The PDK used here is IHP SG13G2 with a modified .lib file: the timing, capacitance and power values were changed, while the .lef, .gds and wire RC files are unchanged. All results below are for the modified .lib, and differ from what the original PDK gives.

--- src/rtl/s2p_arbiter_ctrl.sv ---
// rtl/s2p_arbiter_ctrl.sv - two-source round-robin arbiter steering one shared serial-to-parallel deserializer
// Grants one source for exactly N serial cycles, captures the assembled word and holds it until accepted.
module s2p_arbiter_ctrl #(
  parameter int N  = 10,
  parameter int CW = 4
) (
  input  logic         clk,
  input  logic         rst,
  input  logic [1:0]   i_Req,
  input  logic         i_Serial0,
  input  logic         i_Serial1,
  output logic [1:0]   o_Gnt,
  output logic         o_Serial,
  input  logic [N-1:0] i_Parallel,
  output logic [N-1:0] o_Word,
  output logic         o_Src,
  output logic         o_Valid,
  input  logic         i_Ready,
  output logic         o_Busy
);

  typedef enum logic [1:0] {IDLE, SHIFT, CAPT, HOLD} state_t;

  localparam logic [CW-1:0] LAST_BIT = CW'(N - 1);

  state_t        state_q, state_d;
  logic [1:0]    gnt_q, gnt_d;
  logic [CW-1:0] cnt_q, cnt_d;
  logic          last_q, last_d;
  logic          win_q, win_d;
  logic [N-1:0]  word_q, word_d;
  logic          src_q, src_d;
  logic          valid_q, valid_d;
  logic          pick;
  logic          start;

  always_ff @(posedge clk) begin
    if (!rst) begin
      state_q <= IDLE;
      gnt_q   <= 2'b00;
      cnt_q   <= '0;
      last_q  <= 1'b1;
      win_q   <= 1'b0;
      word_q  <= '0;
      src_q   <= 1'b0;
      valid_q <= 1'b0;
    end else begin
      state_q <= state_d;
      gnt_q   <= gnt_d;
      cnt_q   <= cnt_d;
      last_q  <= last_d;
      win_q   <= win_d;
      word_q  <= word_d;
      src_q   <= src_d;
      valid_q <= valid_d;
    end
  end

  // On a tie the source that was not served last wins; a lone request always wins.
  always_comb begin
    pick  = (i_Req == 2'b11) ? ~last_q : i_Req[1];
    start = (i_Req != 2'b00) && ((state_q == IDLE) || ((state_q == HOLD) && i_Ready));
  end

  always_comb begin
    state_d = state_q;
    gnt_d   = gnt_q;
    cnt_d   = cnt_q;
    last_d  = last_q;
    win_d   = win_q;
    word_d  = word_q;
    src_d   = src_q;
    valid_d = valid_q;
    case (state_q)
      IDLE: begin
        if (start) state_d = SHIFT;
      end
      SHIFT: begin
        cnt_d = cnt_q + 1'b1;
        if (cnt_q == LAST_BIT) begin
          gnt_d   = 2'b00;
          last_d  = win_q;
          state_d = CAPT;
        end
      end
      CAPT: begin
        word_d  = i_Parallel;
        src_d   = win_q;
        valid_d = 1'b1;
        state_d = HOLD;
      end
      HOLD: begin
        if (i_Ready) begin
          valid_d = 1'b0;
          state_d = start ? SHIFT : IDLE;
        end
      end
      default: state_d = IDLE;
    endcase
    if (start) begin
      win_d = pick;
      gnt_d = pick ? 2'b10 : 2'b01;
      cnt_d = '0;
    end
  end

  always_comb begin
    o_Gnt    = gnt_q;
    o_Serial = (gnt_q[0] & i_Serial0) | (gnt_q[1] & i_Serial1);
    o_Word   = word_q;
    o_Src    = src_q;
    o_Valid  = valid_q;
    o_Busy   = (state_q != IDLE);
  end

endmodule

--- config.mk ---
export PLATFORM = ihp-sg13g2
export DESIGN_NAME = s2p_arbiter_ctrl
export DESIGN_NICKNAME = d
export VERILOG_FILES = /design/src/rtl/s2p_arbiter_ctrl.sv
export SDC_FILE = /design/constraint.sdc
export NUM_CORES = 1
export LEC_CHECK = 0
export ABC_AREA = 1
export ABC_CLOCK_PERIOD_IN_PS = 1400
export BUFFER_PORTS_ARGS = -buffer_cell sg13g2_buf_2
export CORE_MARGIN = 25
export CORE_UTILIZATION = 52
export DETAILED_ROUTE_END_ITERATION = 12
export HOLD_SLACK_MARGIN = 0.1
export LIB_FILES = /design/modified/sg13g2_stdcell_typ_1p20V_25C.lib
export PLACE_DENSITY_LB_ADDON = 0.3
export SYNTH_ARGS = -nofsm -noshare
export SYNTH_HDL_FRONTEND = slang
export SYNTH_SLANG_ARGS = --single-unit
--- constraint.sdc ---
create_clock -name clk -period 1.4 [get_ports clk]
set_clock_uncertainty 0.15 [all_clocks]
set_input_delay 0.28 -clock clk [delete_from_list [all_inputs] [get_ports clk]]
set_output_delay 0.28 -clock clk [all_outputs]
set_load 0.02 [all_outputs]
--- ihp-sg13g2_excerpts/config.mk ---
# Some lines of ihp-sg13g2/config.mk
# The design's config.mk overrides what is set with ?=.
export DONT_USE_CELLS += \
sg13g2_lgcp_1 \
sg13g2_sighold \
sg13g2_slgcp_1 \
sg13g2_dfrbp_2
export CORE_MARGIN ?= 17.5
export PLACE_DENSITY ?= 0.65
export MIN_ROUTING_LAYER    ?= Metal2
export MAX_ROUTING_LAYER    ?= Metal5
--- ihp-sg13g2_excerpts/tech.lef ---
# Some lines of ihp-sg13g2/lef/sg13g2_tech.lef
LAYER Metal2
  TYPE ROUTING ;
  DIRECTION VERTICAL ;
  PITCH 0.48 ;
  WIDTH 0.20 ;
END Metal2
LAYER Metal3
  TYPE ROUTING ;
  DIRECTION HORIZONTAL ;
  PITCH 0.42 ;
  WIDTH 0.20 ;
END Metal3
LAYER Metal4
  TYPE ROUTING ;
  DIRECTION VERTICAL ;
  PITCH 0.48 ;
  WIDTH 0.20 ;
END Metal4
LAYER Metal5
  TYPE ROUTING ;
  DIRECTION HORIZONTAL ;
  PITCH 0.42 ;
  WIDTH 0.20 ;
END Metal5
# Some lines of ihp-sg13g2/lef/sg13g2_stdcell.lef
SITE CoreSite
  CLASS CORE ;
  SIZE 0.48 BY 3.78 ;
END CoreSite
--- ihp-sg13g2_excerpts/setRC.tcl ---
# Some lines of ihp-sg13g2/setRC.tcl
# Resistance in kohm and capacitance in pF, per um of wire. Final timing uses extracted values instead.
set_layer_rc -layer Metal2 -resistance 2.53519E-03 -capacitance 1.69121E-04
set_layer_rc -layer Metal3 -resistance 1.54329E-03 -capacitance 1.82832E-04
set_layer_rc -layer Metal4 -resistance 6.31424E-04 -capacitance 1.66454E-04
set_layer_rc -layer Metal5 -resistance 6.84051E-04 -capacitance 8.57431E-05
set_wire_rc -signal -resistance 2.07259E-03 -capacitance 1.73072E-04
set_wire_rc -clock -resistance 2.48603E-03 -capacitance 1.44812E-04
--- ihp-sg13g2_excerpts/modified/cells.lib ---
/* modified .lib: these are not the original PDK's values */
/* An excerpt, not the whole library; the values are the modified ones that the flow read. It holds,
   for a selection of cell families, the type with the most total area after synthesis of run 1. It
   also covers part of the worst setup path after layout of run 1. Some of that path's arcs have
   their delay table, with only the index points near the path's slews and loads. Of an arc's
   conditions, only those that set its delay on the path are kept. The other tables are samples, cut
   to their first index points. Other cells, attributes and tables are omitted. */
/* /design/modified/sg13g2_stdcell_typ_1p20V_25C.lib (modified) */
library (sg13g2_stdcell_typ_1p20V_25C) {
  delay_model : table_lookup;
  capacitive_load_unit (1,pf);
  leakage_power_unit : "1pW";
  time_unit : "1ns";
  voltage_unit : "1V";
  nom_voltage : 1.2;
  power_lut_template (POWER_7x7ds1) {
    variable_1 : input_transition_time;
    variable_2 : total_output_net_capacitance;
  }
  lu_table_template (TIMING_DELAY_7x7ds1) {
    variable_1 : input_net_transition;
    variable_2 : total_output_net_capacitance;
  }
  power_lut_template (passive_POWER_7x1ds1) {
    variable_1 : input_transition_time;
  }
  cell (sg13g2_a21oi_1) {
    area : 9.072;
    cell_leakage_power : 133.938;
    pin (Y) {
      direction : "output";
      function : "!((A1*A2)+B1)";
      max_capacitance : 0.3;
      timing () {
        related_pin : "B1";
        timing_sense : negative_unate;
        timing_type : combinational;
        when : "(A1 * !A2)";
        cell_rise (TIMING_DELAY_7x7ds1) {
          index_1 ("0.0186, 0.0966");
          index_2 ("0.001, 0.0234");
          values ( \
            "0.0783257, 0.314851", \
            "0.126509, 0.377221" \
          );
        }
      }
    }
    pin (A1) {
      direction : "input";
      capacitance : 0.00277281;
    }
    pin (A2) {
      direction : "input";
      capacitance : 0.00280553;
    }
    pin (B1) {
      direction : "input";
      capacitance : 0.00264803;
    }
  }
  cell (sg13g2_buf_4) {
    area : 14.5152;
    cell_leakage_power : 313.739;
    pin (X) {
      direction : "output";
      function : "A";
      max_capacitance : 1.2;
      timing () {
        related_pin : "A";
        timing_sense : positive_unate;
        timing_type : combinational;
        cell_rise (TIMING_DELAY_7x7ds1) {
          index_1 ("0.0966, 0.174, 0.3294");
          index_2 ("0.001, 0.0936");
          values ( \
            "0.153084, 0.257521", \
            "0.193214, 0.301014", \
            "0.252982, 0.36808" \
          );
        }
      }
    }
    pin (A) {
      direction : "input";
      capacitance : 0.00314683;
    }
  }
  cell (sg13g2_dfrbpq_1) {
    area : 48.9888;
    cell_leakage_power : 423.728;
    pin (Q) {
      direction : "output";
      function : "IQ";
      max_capacitance : 0.3;
      timing () {
        related_pin : "CLK";
        timing_sense : non_unate;
        timing_type : rising_edge;
        cell_rise (TIMING_DELAY_7x7ds1) {
          index_1 ("0.0186, 0.0966, 0.174");
          index_2 ("0.001, 0.0234, 0.039");
          values ( \
            "0.192264, 0.272514, 0.325793", \
            "0.238476, 0.319433, 0.372855", \
            "0.270049, 0.350857, 0.404265" \
          );
        }
      }
    }
    pin (CLK) {
      direction : "input";
      capacitance : 0.00265889;
      internal_power () {
        rise_power (passive_POWER_7x1ds1) {
          index_1 ("0.0186, 0.0966");
          values ( \
            "0.0170121, 0.0164172" \
          );
        }
      }
    }
    pin (D) {
      direction : "input";
      capacitance : 0.00136284;
    }
    pin (RESET_B) {
      direction : "input";
      capacitance : 0.00488319;
    }
    ff (IQ,IQN) {
      clear : "RESET_B'";
      clocked_on : "CLK";
      next_state : "D";
    }
  }
  cell (sg13g2_dlygate4sd3_1) {
    area : 16.3296;
    pin (X) {
      direction : "output";
      function : "A";
      max_capacitance : 0.3;
      timing () {
        related_pin : "A";
        timing_sense : positive_unate;
        timing_type : combinational;
        cell_rise (TIMING_DELAY_7x7ds1) {
          index_1 ("0.0186, 0.0966");
          index_2 ("0.001, 0.0234");
          values ( \
            "0.469269, 0.575219", \
            "0.52451, 0.630511" \
          );
        }
      }
    }
    pin (A) {
      direction : "input";
      capacitance : 0.00127649;
    }
  }
  cell (sg13g2_inv_1) {
    area : 5.4432;
    cell_leakage_power : 72.4537;
    pin (Y) {
      direction : "output";
      function : "!(A)";
      max_capacitance : 0.3;
      timing () {
        related_pin : "A";
        timing_sense : negative_unate;
        timing_type : combinational;
        cell_rise (TIMING_DELAY_7x7ds1) {
          index_1 ("0.0186, 0.0966");
          index_2 ("0.001, 0.0234");
          values ( \
            "0.0213873, 0.0882928", \
            "0.0414267, 0.132474" \
          );
        }
      }
      internal_power () {
        related_pin : "A";
        rise_power (POWER_7x7ds1) {
          index_1 ("0.0186, 0.0966, 0.174");
          index_2 ("0.001, 0.0234");
          values ( \
            "0.00197388, 0.00253829", \
            "0.0019733, 0.00222411", \
            "0.00221182, 0.00215169" \
          );
        }
      }
    }
    pin (A) {
      direction : "input";
      capacitance : 0.00301082;
    }
  }
  cell (sg13g2_nand2_1) {
    area : 7.2576;
    cell_leakage_power : 51.1847;
    pin (Y) {
      direction : "output";
      function : "!(A*B)";
      max_capacitance : 0.3;
      timing () {
        related_pin : "A";
        timing_sense : negative_unate;
        timing_type : combinational;
        cell_rise (TIMING_DELAY_7x7ds1) {
          index_1 ("0.0186, 0.0966, 0.174");
          index_2 ("0.001, 0.0234, 0.039");
          values ( \
            "0.0238539, 0.0912033, 0.136601", \
            "0.0458909, 0.135989, 0.183006", \
            "0.0568883, 0.171473, 0.224106" \
          );
        }
      }
      internal_power () {
        related_pin : "B";
        rise_power (POWER_7x7ds1) {
          index_1 ("0.0186, 0.0966");
          index_2 ("0.001, 0.0234");
          values ( \
            "0.00247441, 0.00266157", \
            "0.0022809, 0.00248889" \
          );
        }
      }
    }
    pin (A) {
      direction : "input";
      capacitance : 0.00282821;
    }
    pin (B) {
      direction : "input";
      capacitance : 0.00291856;
    }
  }
  cell (sg13g2_nor2_1) {
    area : 7.2576;
    cell_leakage_power : 58.0465;
    pin (Y) {
      direction : "output";
      function : "!(A+B)";
      max_capacitance : 0.3;
      timing () {
        related_pin : "A";
        timing_sense : negative_unate;
        timing_type : combinational;
        cell_rise (TIMING_DELAY_7x7ds1) {
          index_1 ("0.0186, 0.0966");
          index_2 ("0.001, 0.0234, 0.039");
          values ( \
            "0.0574686, 0.236896, 0.359894", \
            "0.0898865, 0.279535, 0.402946" \
          );
        }
      }
    }
    pin (A) {
      direction : "input";
      capacitance : 0.00255417;
    }
    pin (B) {
      direction : "input";
      capacitance : 0.00245201;
    }
  }
  cell (sg13g2_o21ai_1) {
    area : 9.072;
    cell_leakage_power : 110.177;
    pin (Y) {
      direction : "output";
      function : "!((A1+A2)*B1)";
      max_capacitance : 0.3;
      timing () {
        related_pin : "B1";
        timing_sense : negative_unate;
        timing_type : combinational;
        when : "(!A1 * A2)";
        cell_fall (TIMING_DELAY_7x7ds1) {
          index_1 ("0.0186, 0.0966");
          index_2 ("0.001, 0.0234");
          values ( \
            "0.0326698, 0.1342", \
            "0.054911, 0.176448" \
          );
        }
      }
    }
    pin (A1) {
      direction : "input";
      capacitance : 0.00397843;
    }
    pin (A2) {
      direction : "input";
      capacitance : 0.00394191;
    }
    pin (B1) {
      direction : "input";
      capacitance : 0.00378736;
    }
  }
  cell (sg13g2_tiehi) {
    area : 7.2576;
    cell_leakage_power : 38.3236;
    pin (L_HI) {
      direction : "output";
      function : "1";
    }
  }
  cell (sg13g2_xnor2_1) {
    area : 14.5152;
    cell_leakage_power : 144.128;
    pin (Y) {
      direction : "output";
      function : "!(A^B)";
      max_capacitance : 0.3;
      timing () {
        related_pin : "A";
        timing_sense : non_unate;
        timing_type : combinational;
        cell_rise (TIMING_DELAY_7x7ds1) {
          index_1 ("0.0186, 0.0966");
          index_2 ("0.001, 0.0234");
          values ( \
            "0.0571159, 0.195736", \
            "0.0860347, 0.229512" \
          );
        }
      }
    }
    pin (A) {
      direction : "input";
      capacitance : 0.00635262;
    }
    pin (B) {
      direction : "input";
      capacitance : 0.00574979;
    }
  }
}
(results with the modified .lib)
# Cells and area after synthesis of run 1, for the excerpt's cell types
[synth_cells_by_type]
columns = ["cell", "count", "total_area_um2"]
rows = [
  ["dfrbpq_1", 22, 1077.8],
  ["inv_1", 35, 190.5],
  ["nand2_1", 26, 188.7],
  ["o21ai_1", 17, 154.2],
  ["a21oi_1", 11, 99.8],
  ["buf_4", 3, 43.5],
  ["nor2_1", 4, 29.0],
  ["xnor2_1", 1, 14.5],
  ["tiehi", 1, 7.3],
  ["other types (8)", 23, 217.7],
  ["all cells", 143, 2023.1],
]

# Cell delays on the worst setup path of the routed design of run 1
# Extracted parasitics: loads include the wires, and delays are computed at the effective capacitance, not at the whole load.
[layout_path_start]
path_type = "input port to flip-flop"
port_arrival_ns = 0.2800
[layout_path_arcs]
columns = ["cell", "pins", "edges", "input_wire_delay_ns", "in_slew_ns", "load_pF", "cell_delay_ns"]
rows = [
  ["dlygate4sd3_1", "A to X", "rise to rise", 0.0000, 0.0000, 0.0032, 0.4664],
  ["buf_2", "A to X", "rise to rise", 0.0000, 0.0478, 0.0400, 0.1764],
  ["buf_4", "A to X", "rise to rise", 0.0004, 0.1232, 0.0377, 0.2086],
  ["o21ai_1", "B1 to Y", "rise to fall", 0.0001, 0.0756, 0.0044, 0.0663],
  ["a21oi_1", "B1 to Y", "fall to rise", 0.0000, 0.0624, 0.0035, 0.1325],
]
[layout_path_end]
arrival_time_ns = 1.3309
t_required_ns = 1.3561
path_slack_ns = 0.0252

(results with the modified .lib)
==> impl_metrics.toml, run 1 <==
[route]
detail_route.wl_per_cell_um = 18.58
drt-total-wl_mm = 3.958
drtPass1Iterations = 5
drt_iter0_drc = 66
route.detailed.drc = 0
vias = 1017
viasPerCell = 4.775
final_antenna_net_count = 0

[die]
pin_count = 33
dieWidth_um = 112.4
fp.dieArea_mm2 = 0.01263
rows = 16
initial_core_util_pct = 54.02
fp.dieH_um = 112.4
core-area_mm2 = 0.003745
taps = 0

[timing]
relSlewSlack_pct = 91.48
fmax_mhz = 727.4
rsz0062_at_grt = "yes"
tightestPinTransition_ns = 0.2136
worst_slack_ns = 0.02517
post-route-period-util_pct = 98.20
drv_fanout = 0
drv_slew = 0
period_needed_ns = 1.375
setup_violations = 0
finalHoldViolations = 0
hold-worst-slack_ns = 0.1396
tns_ns = 0

[place]
dpl_worst_slack_ns = 0.1459
dpl.hpwl_mm = 3.188
gp_congestion = 0.5415
numPortBuffers = 32

[yosys]
synth-seq-cells = 22
yosysMostFrequentCell = "inv_1"
synth_seq_area_share_pct = 53.27
synthTopCellsByArea = "dfrbpq_1 53%, inv_1 9.4%, nand2_1 9.3%"
syn_avg_cell_area_um2 = 14.15
netlist_area_mm2 = 0.002023
synth.distinct_cells = 17
synth_top_area_cell = "dfrbpq_1"
synth_ff_type = "dfrbpq_1"
syn-instance-count = 143
yosysWarnings = 1
synth_top_area_share_pct = 53.27
synth_commonest_cells = "35 x inv_1, 26 x nand2_1, 22 x dfrbpq_1"

[worst_setup_path]
cp.arrival_ns = 1.33
worstPathMaxFanout = 8
crit_path_max_incr_delay_ns = 0.47
required_ns = 1.36
r2r-end = "o_Word[3]"
cp.depth = 5
crit_buf_inv = 3
worst_r2r_startpoint = "state_q[1]"
path_cells = "dlygate4sd3_1 > buf_2 > buf_4 > o21ai_1 > a21oi_1"
start_kind = "primary input"
slowest_stage = "dlygate4sd3_1"
setup.worst_path.end_class = "flip-flop"
critPathKind = "primary input to flip-flop"
reg2reg_depth = 4
path_delay_family = "buffers and inverters"
rrSetupSlack_ns = 0.08

[finish]
num-fill-cells = 188
final_layout_size_suffix_gt1_share_pct = 22.07
diodes = 0
nets = 230
areaGrowthSynthToFinish_pct = 31.57

[worst_hold_path]
min_from = "i_Parallel[8]"
hold_path.class = "primary input to flip-flop"
holdPathEnd = "o_Word[8]"
hold_depth = 3

[clock_network]
numCtsBuffers = 5
clock_latency_ns = 0.29
cts.sinks = 22
cts_tree = "built"
cts-root-buf = "buf_2"
htreeDepth = 2
clkTransAtPathRegs_ns = 0.08
clockBufferDepth = 2

[power]
ir_drop_uv = 10060
power_density_mw_per_mm2 = 702.5
total_power_w = 0.001870
leakagePower_nw = 61.99

[global_route]
grt_pass1_vias = 1001
antenna_found_initial = 0
grt_pass1_wl_mm = 6.127
track_usage_pct = 4.581
grt-ovfl-total = 0
grt_max_degree = 9

[status]
status = "finished clean"

[run]
drv_cap = 0
cell usage in the layout (no fill, tap or decap), types with 2 or more instances in the layout:
master	n
dfrbpq_1	22
nand2_1	26
dlygate4sd3_1	9
buf_2	38
nand2b_1	3
nand3_1	9
tiehi	22
inv_1	37
a21oi_1	11
buf_1	3
nand2_2	5
inv_2	2
o21ai_1	17
nor2_1	4
routing by layer:
layer	global-route usage [%]	share of wire (%)	routed length [um]	vias to the layer above
Metal5	0	0	0	-
Metal3	6.988	39	1547	23
Metal2	11.94	56	2231	426
Metal4	0	4.5	179	0
Metal1	-	-	-	568
where the power goes:
group | switching, W | internal (W)
Clock | 0.000133 | 0.000123
Combinational | 0.000107 | 0.000123
Sequential | 0.0000162 | 0.00137
what timing repair did:
action | CTS | global route
setup endpoints to repair | 0 | 1
hold buffers | 5 | 4
setup buffers | 0 | 0
hold endpoints to repair | 5 | 4
gates resized for setup | 0 | 1
cells by family after synthesis:
logic type	Yosys count	share of synthesized area (%)
AOI/OAI and AO/OA	28	12.56
xor gates and xnor gates	1	0.7175
buffers and inverters	42	13.27
DFF	22	53.27
other	1	0.3587
and+or+nand+nor	49	19.82
final cells by class:
type                            instances  area, um2  area share [%]
Clock inverter                          2      10.89          0.4090
Sequential cell                        22       1078           40.49
Multi-Input combinational cell         78      669.5           25.15
Clock buffer                            5      45.36           1.704
Timing Repair Buffer                   46      482.6           18.13
Tie cell                               22      159.7           5.999
Inverter                               38      215.9           8.112
worst register-to-register path: cells and delay by family (launching register included):
| kind | cells | stage delay [ns] |
|---|---|---|
| flip-flops | 1 | 0.35 |
| AO/OA/AOI/OAI | 2 | 0.24 |
| buffers and inverters | 1 | 0.24 |
| AND/OR/NAND/NOR | 1 | 0.17 |
state kept, by name, indices dropped and copies added, names as in the netlist:
name and cells:
last_q 1, o_Valid 1, o_Word 10, state_q 2, o_Src 1, cnt_q 4, o_Gnt 2, win_q 1
per-stage QoR:
step	util, %	instance area [um2]	std cells
final	71.08	2662	213
after global routing	71.08	2662	213
after detailed placement	65.50	2453	197
after floorplan	-	2175	164
after global placement	65.50	2453	197
after CTS	69.19	2591	209
how the worst max path moves through the flow:
stage / startpoint / end / slack, ns
after CTS: rst / o_Word[9] / 0.03
after global placement: i_Req[0] / cnt_q[3] / 0.21
after global routing: rst / o_Word[6] / -0.002
after detailed placement: state_q[1] / o_Word[3] / 0.15
after floorplan: state_q[1] / state_q[1] / 0.32
final: rst / o_Word[3] / 0.03
Power figures use the tool's default switching activity.
==> run 2: changes to the inputs <==
Settings changed: CTS_BUF_LIST from default to sg13g2_buf_4 sg13g2_buf_8 sg13g2_buf_16.
(results with the modified .lib)
==> run 2 against run 1 <==
Effect of this change:
- critical path depth is 1 lower
- critical path type is now flip-flop to flip-flop
- final cell count is 4.2% lower
- maximum frequency is 7.2% higher
- non-clock buffer count is 9 lower
==> impl_metrics.toml, run 2 (synthesis results as in run 1) <==
[timing]
tightestPinTransition_ns = 0.2159
hold-worst-slack_ns = 0.1330
finalHoldViolations = 0
setup_violations = 0
tns_ns = 0
period_needed_ns = 1.282
drv_slew = 0
fmax_mhz = 779.7
rsz0062_at_grt = "no"
drv_fanout = 0
relSlewSlack_pct = 91.39
post-route-period-util_pct = 91.61
worst_slack_ns = 0.1175

[clock_network]
cts-resized-gates = 0
cts.sinks = 22
cts_hold_buffers = 0
numCtsBuffers = 5
post-cts-setup-buffers = 0
clock_latency_ns = 0.26
cts_tree = "built"
clockBufferDepth = 2
htreeDepth = 2
cts-root-buf = "buf_4"
clkTransAtPathRegs_ns = 0.06

[finish]
seqCellArea_mm2 = 0.001078
post-route-util_pct = 67.73
nets = 221
diodes = 0
final_common_cell = "inv_1"
multiInputGateArea_um2 = 669.5
final_cell_mix = "37 x inv_1, 34 x buf_2, 26 x nand2_1"
final_layout_size_suffix_gt1_share_pct = 23.04
fin_area_mm2 = 0.002537
num-fill-cells = 201
areaGrowthSynthToFinish_pct = 25.38
largest_reg_flops = 10

[route]
drt-total-wl_mm = 3.763
detail_route.wl_per_cell_um = 18.45
drtPass1Iterations = 4
drt_iter0_drc = 72
vias = 969
viasPerCell = 4.750
route.detailed.drc = 0
final_antenna_net_count = 0

[power]
power_density_mw_per_mm2 = 771.5
internal_power_w = 0.001700
switchingPower_w = 0.0002565
p_clk_share_pct = 18.2
power.share.sequential_pct = 71.2
swShare_pct = 13.11
combPwrFrac_pct = 10.5
leakagePower_nw = 63.40
ir_drop_uv = 15270

[die]
rows = 16
fp.dieH_um = 112.4
taps = 0
initial_core_util_pct = 54.02
dieWidth_um = 112.4
core-area_mm2 = 0.003745
fp.dieArea_mm2 = 0.01263
pin_count = 33

[worst_setup_path]
setup.worst_path.end_class = "flip-flop"
cp.arrival_ns = 1.23
required_ns = 1.35
start_kind = "flip-flop"
worstPathMaxFanout = 8
critPathKind = "flip-flop to flip-flop"
rrSetupSlack_ns = 0.12
slowest_stage = "dfrbpq_1"
crit_path_max_incr_delay_ns = 0.33
r2r-end = "o_Word[3]"
worst_r2r_startpoint = "state_q[1]"
path_cells = "nand2_2 > buf_1 > o21ai_1 > a21oi_1"
reg2reg_depth = 4

[worst_hold_path]
holdPathEnd = "o_Word[0]"
hold_depth = 3
hold_path.class = "primary input to flip-flop"
min_from = "i_Parallel[0]"

[global_route]
grt_pass1_wl_mm = 6.026
grt_max_degree = 9
track_usage_pct = 4.474
grt-ovfl-total = 0
antenna_found_initial = 0
grt_pass1_vias = 985

[place]
placed_area_mm2 = 0.002453
gp_congestion = 0.5415
dpl_worst_slack_ns = 0.1459
numPortBuffers = 32
dpl.hpwl_mm = 3.188

[run]
drv_cap = 0

[status]
status = "finished clean"
==> run 2: changes by cell type in the layout (fill, tap and decap cells not counted) <==
cell | previous run | this run
buf_4 | 1 | 5
buf_2 | 38 | 34
dlygate4sd3_1 | 9 | 0
==> run 2: power groups by stage <==
stage	Sequential, W	Clock [W]	Combinational [W]
global route	0.00139	0.000392	0.000229
CTS	0.00139	0.000368	0.000208
finish	0.00139	0.000357	0.000206
global placement	0.00142	0	0.000202
detailed placement	0.00142	0	0.000208
floorplan	0.00143	0	0.000109
==> run 2: critical path, delay by kind of cell, from the launching register on <==
family,cells,cell delay (ns)
AOI/OAI and AO/OA,2,0.23
DFF,1,0.33
buffers and inverters,1,0.24
and+or+nand+nor,1,0.17
==> run 2: worst max path at each step <==
| stage | to | slack (ns) | from |
|---|---|---|---|
| after CTS | o_Busy | 0.12 | state_q[1] |
| after global routing | o_Word[2] | 0.03 | state_q[1] |
| after floorplan | state_q[1] | 0.32 | state_q[1] |
| after global placement | cnt_q[3] | 0.21 | i_Req[0] |
| final | o_Word[3] | 0.12 | state_q[1] |
| after detailed placement | o_Word[3] | 0.15 | state_q[1] |
==> run 2: through the flow <==
| stage | total power, W | instances |
|---|---|---|
| final | 0.001957 | 204 |
| after global routing | 0.002016 | 204 |
| after CTS | 0.001969 | 204 |
| after detailed placement | 0.001624 | 197 |
| after global placement | 0.001618 | 197 |
| after floorplan | 0.001542 | 164 |
==> run 2: final cells by class <==
| class | count | share of cell area [%] |
|---|---|---|
| timing repair buffer | 37 | 13.02 |
| inverter | 38 | 8.512 |
| clock inverter | 2 | 0.4292 |
| clock buffer | 5 | 2.861 |
| tie | 22 | 6.295 |
| multi-input combinational | 78 | 26.39 |
| sequential | 22 | 42.49 |
==> run 2: per-layer routing <==
metal   GRT usage [%]  wire (um)  up-vias
Metal1              -          -      550
Metal2          11.71       2182      406
Metal3          6.786       1501       13
Metal5              0          0        -
Metal4              0         79        0
==> run 3: changes to the inputs <==
Settings changed: CAP_MARGIN from default to 25, CORE_AREA from default to 25 25 88 91, CORE_MARGIN 25 to default, CORE_UTILIZATION 52 to default, CTS_BUF_LIST sg13g2_buf_4 sg13g2_buf_8 sg13g2_buf_16 to sg13g2_buf_8, DIE_AREA from default to 0 0 113 116.
(results with the modified .lib)
==> run 3 against run 2 <==
Effect of this change:
- first-iteration DRC count rose by 56%
- flip-flop and latch count did not move
- utilization fell by 3.1 points
- clock-buffer cell count did not move
- clock power rose by 67%
- power rose by 13%
- critical path depth did not move
- final cell count rose by 0.98%
- setup slack improved by 0.033 ns
- highest routed layer unchanged
==> impl_metrics.toml, run 3 (synthesis results as in run 1) <==
[status]
status = "finished clean"

[route]
final_antenna_net_count = 0
drt-total-wl_mm = 3.807
viasPerCell = 4.733
vias = 975
drt_iter0_drc = 112
route.detailed.drc = 0
drtPass1Iterations = 4
detail_route.wl_per_cell_um = 18.48

[die]
taps = 0
pin_count = 33
fp.dieArea_mm2 = 0.01311
initial_core_util_pct = 50.45
dieWidth_um = 113
fp.dieH_um = 116
rows = 17
core-area_mm2 = 0.004010

[worst_setup_path]
r2r-end = "o_Word[9]"
endpoint = "o_Word[9]"
rrSetupSlack_ns = 0.15
setup.worst_path.end_class = "flip-flop"
worstPathMaxFanout = 8
slowest_stage = "dfrbpq_1"
crit_buf_inv = 1
cp.depth = 4
crit_path_start = "state_q[1]"
path_cells = "nand2_2 > buf_1 > o21ai_1 > a21oi_1"
path_delay_family = "flip-flops"
crit_path_max_incr_delay_ns = 0.32
cp.arrival_ns = 1.12
critPathKind = "flip-flop to flip-flop"
worst_r2r_startpoint = "state_q[1]"
reg2reg_depth = 4
start_kind = "flip-flop"
required_ns = 1.27

[timing]
tns_ns = 0
post-route-period-util_pct = 89.27
setup_violations = 0
tightestPinTransition_ns = 0.2093
drv_slew = 0
period_needed_ns = 1.250
fmax_mhz = 800.1
worst_slack_ns = 0.1502
finalHoldViolations = 0
drv_fanout = 0
relSlewSlack_pct = 91.65
rsz0062_at_grt = "no"

[finish]
num-fill-cells = 228
largest_reg_flops = 10
fin_area_mm2 = 0.002593
final_layout_size_suffix_gt1_share_pct = 21.84
diodes = 0
final_common_cell = "inv_1"
areaGrowthSynthToFinish_pct = 28.16
final_cell_mix = "37 x inv_1, 32 x buf_2, 26 x nand2_1"
nets = 223

[clock_network]
cts-resized-gates = 0
clkTransAtPathRegs_ns = 0.04
post-cts-setup-buffers = 0
numCtsBuffers = 5
clockBufferDepth = 2
cts_hold_buffers = 0
cts_tree = "built"
cts.sinks = 22
clock_latency_ns = 0.19
htreeDepth = 2
cts-root-buf = "buf_8"

[place]
dpl_worst_slack_ns = 0.1568
dpl.hpwl_mm = 3.155
placed_area_mm2 = 0.002464
gp_congestion = 0.5215
numPortBuffers = 32

[global_route]
metal4_usage_pct = 0
antenna_found_initial = 0
grt_pass1_vias = 970
grt-ovfl-total = 0
busiest_layer = "Metal2"
use_metal2_pct = 11.53
grt_pass1_wl_mm = 5.961
grt_max_degree = 9
track_usage_pct = 4.266
gr-usage-metal3_pct = 6.075

[run]
drv_cap = 0

[worst_hold_path]
hold_path.class = "primary input to flip-flop"

[power]
ir_drop_uv = 7210
power_density_mw_per_mm2 = 850.6
leakagePower_nw = 71.91
## run 3: cell types whose count changed in the layout (fill, tap and decap cells not counted)
| cell | before | now |
|---|---|---|
| buf_8 | 0 | 5 |
| buf_4 | 5 | 0 |
| buf_1 | 3 | 7 |
| buf_2 | 34 | 32 |
## run 3: through the flow
step | cells | hold slack, ns | total power, W | utilization, %
6_report | 206 | 0.2016 | 0.002205 | 64.66
5_1_grt | 206 | 0.2060 | 0.002270 | 64.66
4_1_cts | 206 | 0.1953 | 0.002217 | 64.66
3_3_place_gp | 199 | 0.2132 | 0.001618 | 61.45
3_5_place_dp | 199 | 0.2166 | 0.001624 | 61.45
2_1_floorplan | 164 | 0.1898 | 0.001542 | -
## run 3: power breakdown
part           total (W)  switching (W)  internal [W]
clock           0.000597       0.000158      0.000439
combinational   0.000207       0.000106      0.000101
sequential       0.00140      0.0000165       0.00139
total            0.00221       0.000281       0.00192
## run 3: worst min-delay path by stage
| stage | start | end | slack [ns] | depth (start not counted) |
|---|---|---|---|---|
| 2_1_floorplan | last_q | last_q | 0.19 | 2 |
| 3_3_place_gp | o_Word[3] | o_Word[3] | 0.21 | 2 |
| 3_5_place_dp | last_q | last_q | 0.22 | 2 |
| 4_1_cts | i_Parallel[1] | o_Word[1] | 0.20 | 3 |
| 5_1_grt | i_Parallel[4] | o_Word[4] | 0.21 | 3 |
| 6_report | i_Parallel[1] | o_Word[1] | 0.20 | 3 |
## run 3: cell type report
type	count	area, um2	area share, %
Inverter	38	215.9	8.328
Clock inverter	2	10.89	0.4199
Clock buffer	5	117.9	4.549
Timing Repair Buffer	39	341.1	13.16
Multi-Input combinational cell	78	669.5	25.82
Sequential cell	22	1078	41.57
Tie cell	22	159.7	6.158
## run 3: routing by layer
layer	part of all wire (%)	routed length [um]	vias up
Metal1	-	-	561
Metal3	38	1459	16
Metal5	0	0	-
Metal2	60	2285	398
Metal4	1.6	62	0
## run 3: worst min-delay path: cells and delay by family
kind                   cells  cell delay, ns
buffers and inverters      1            0.08
AOI/OAI and AO/OA          2            0.14
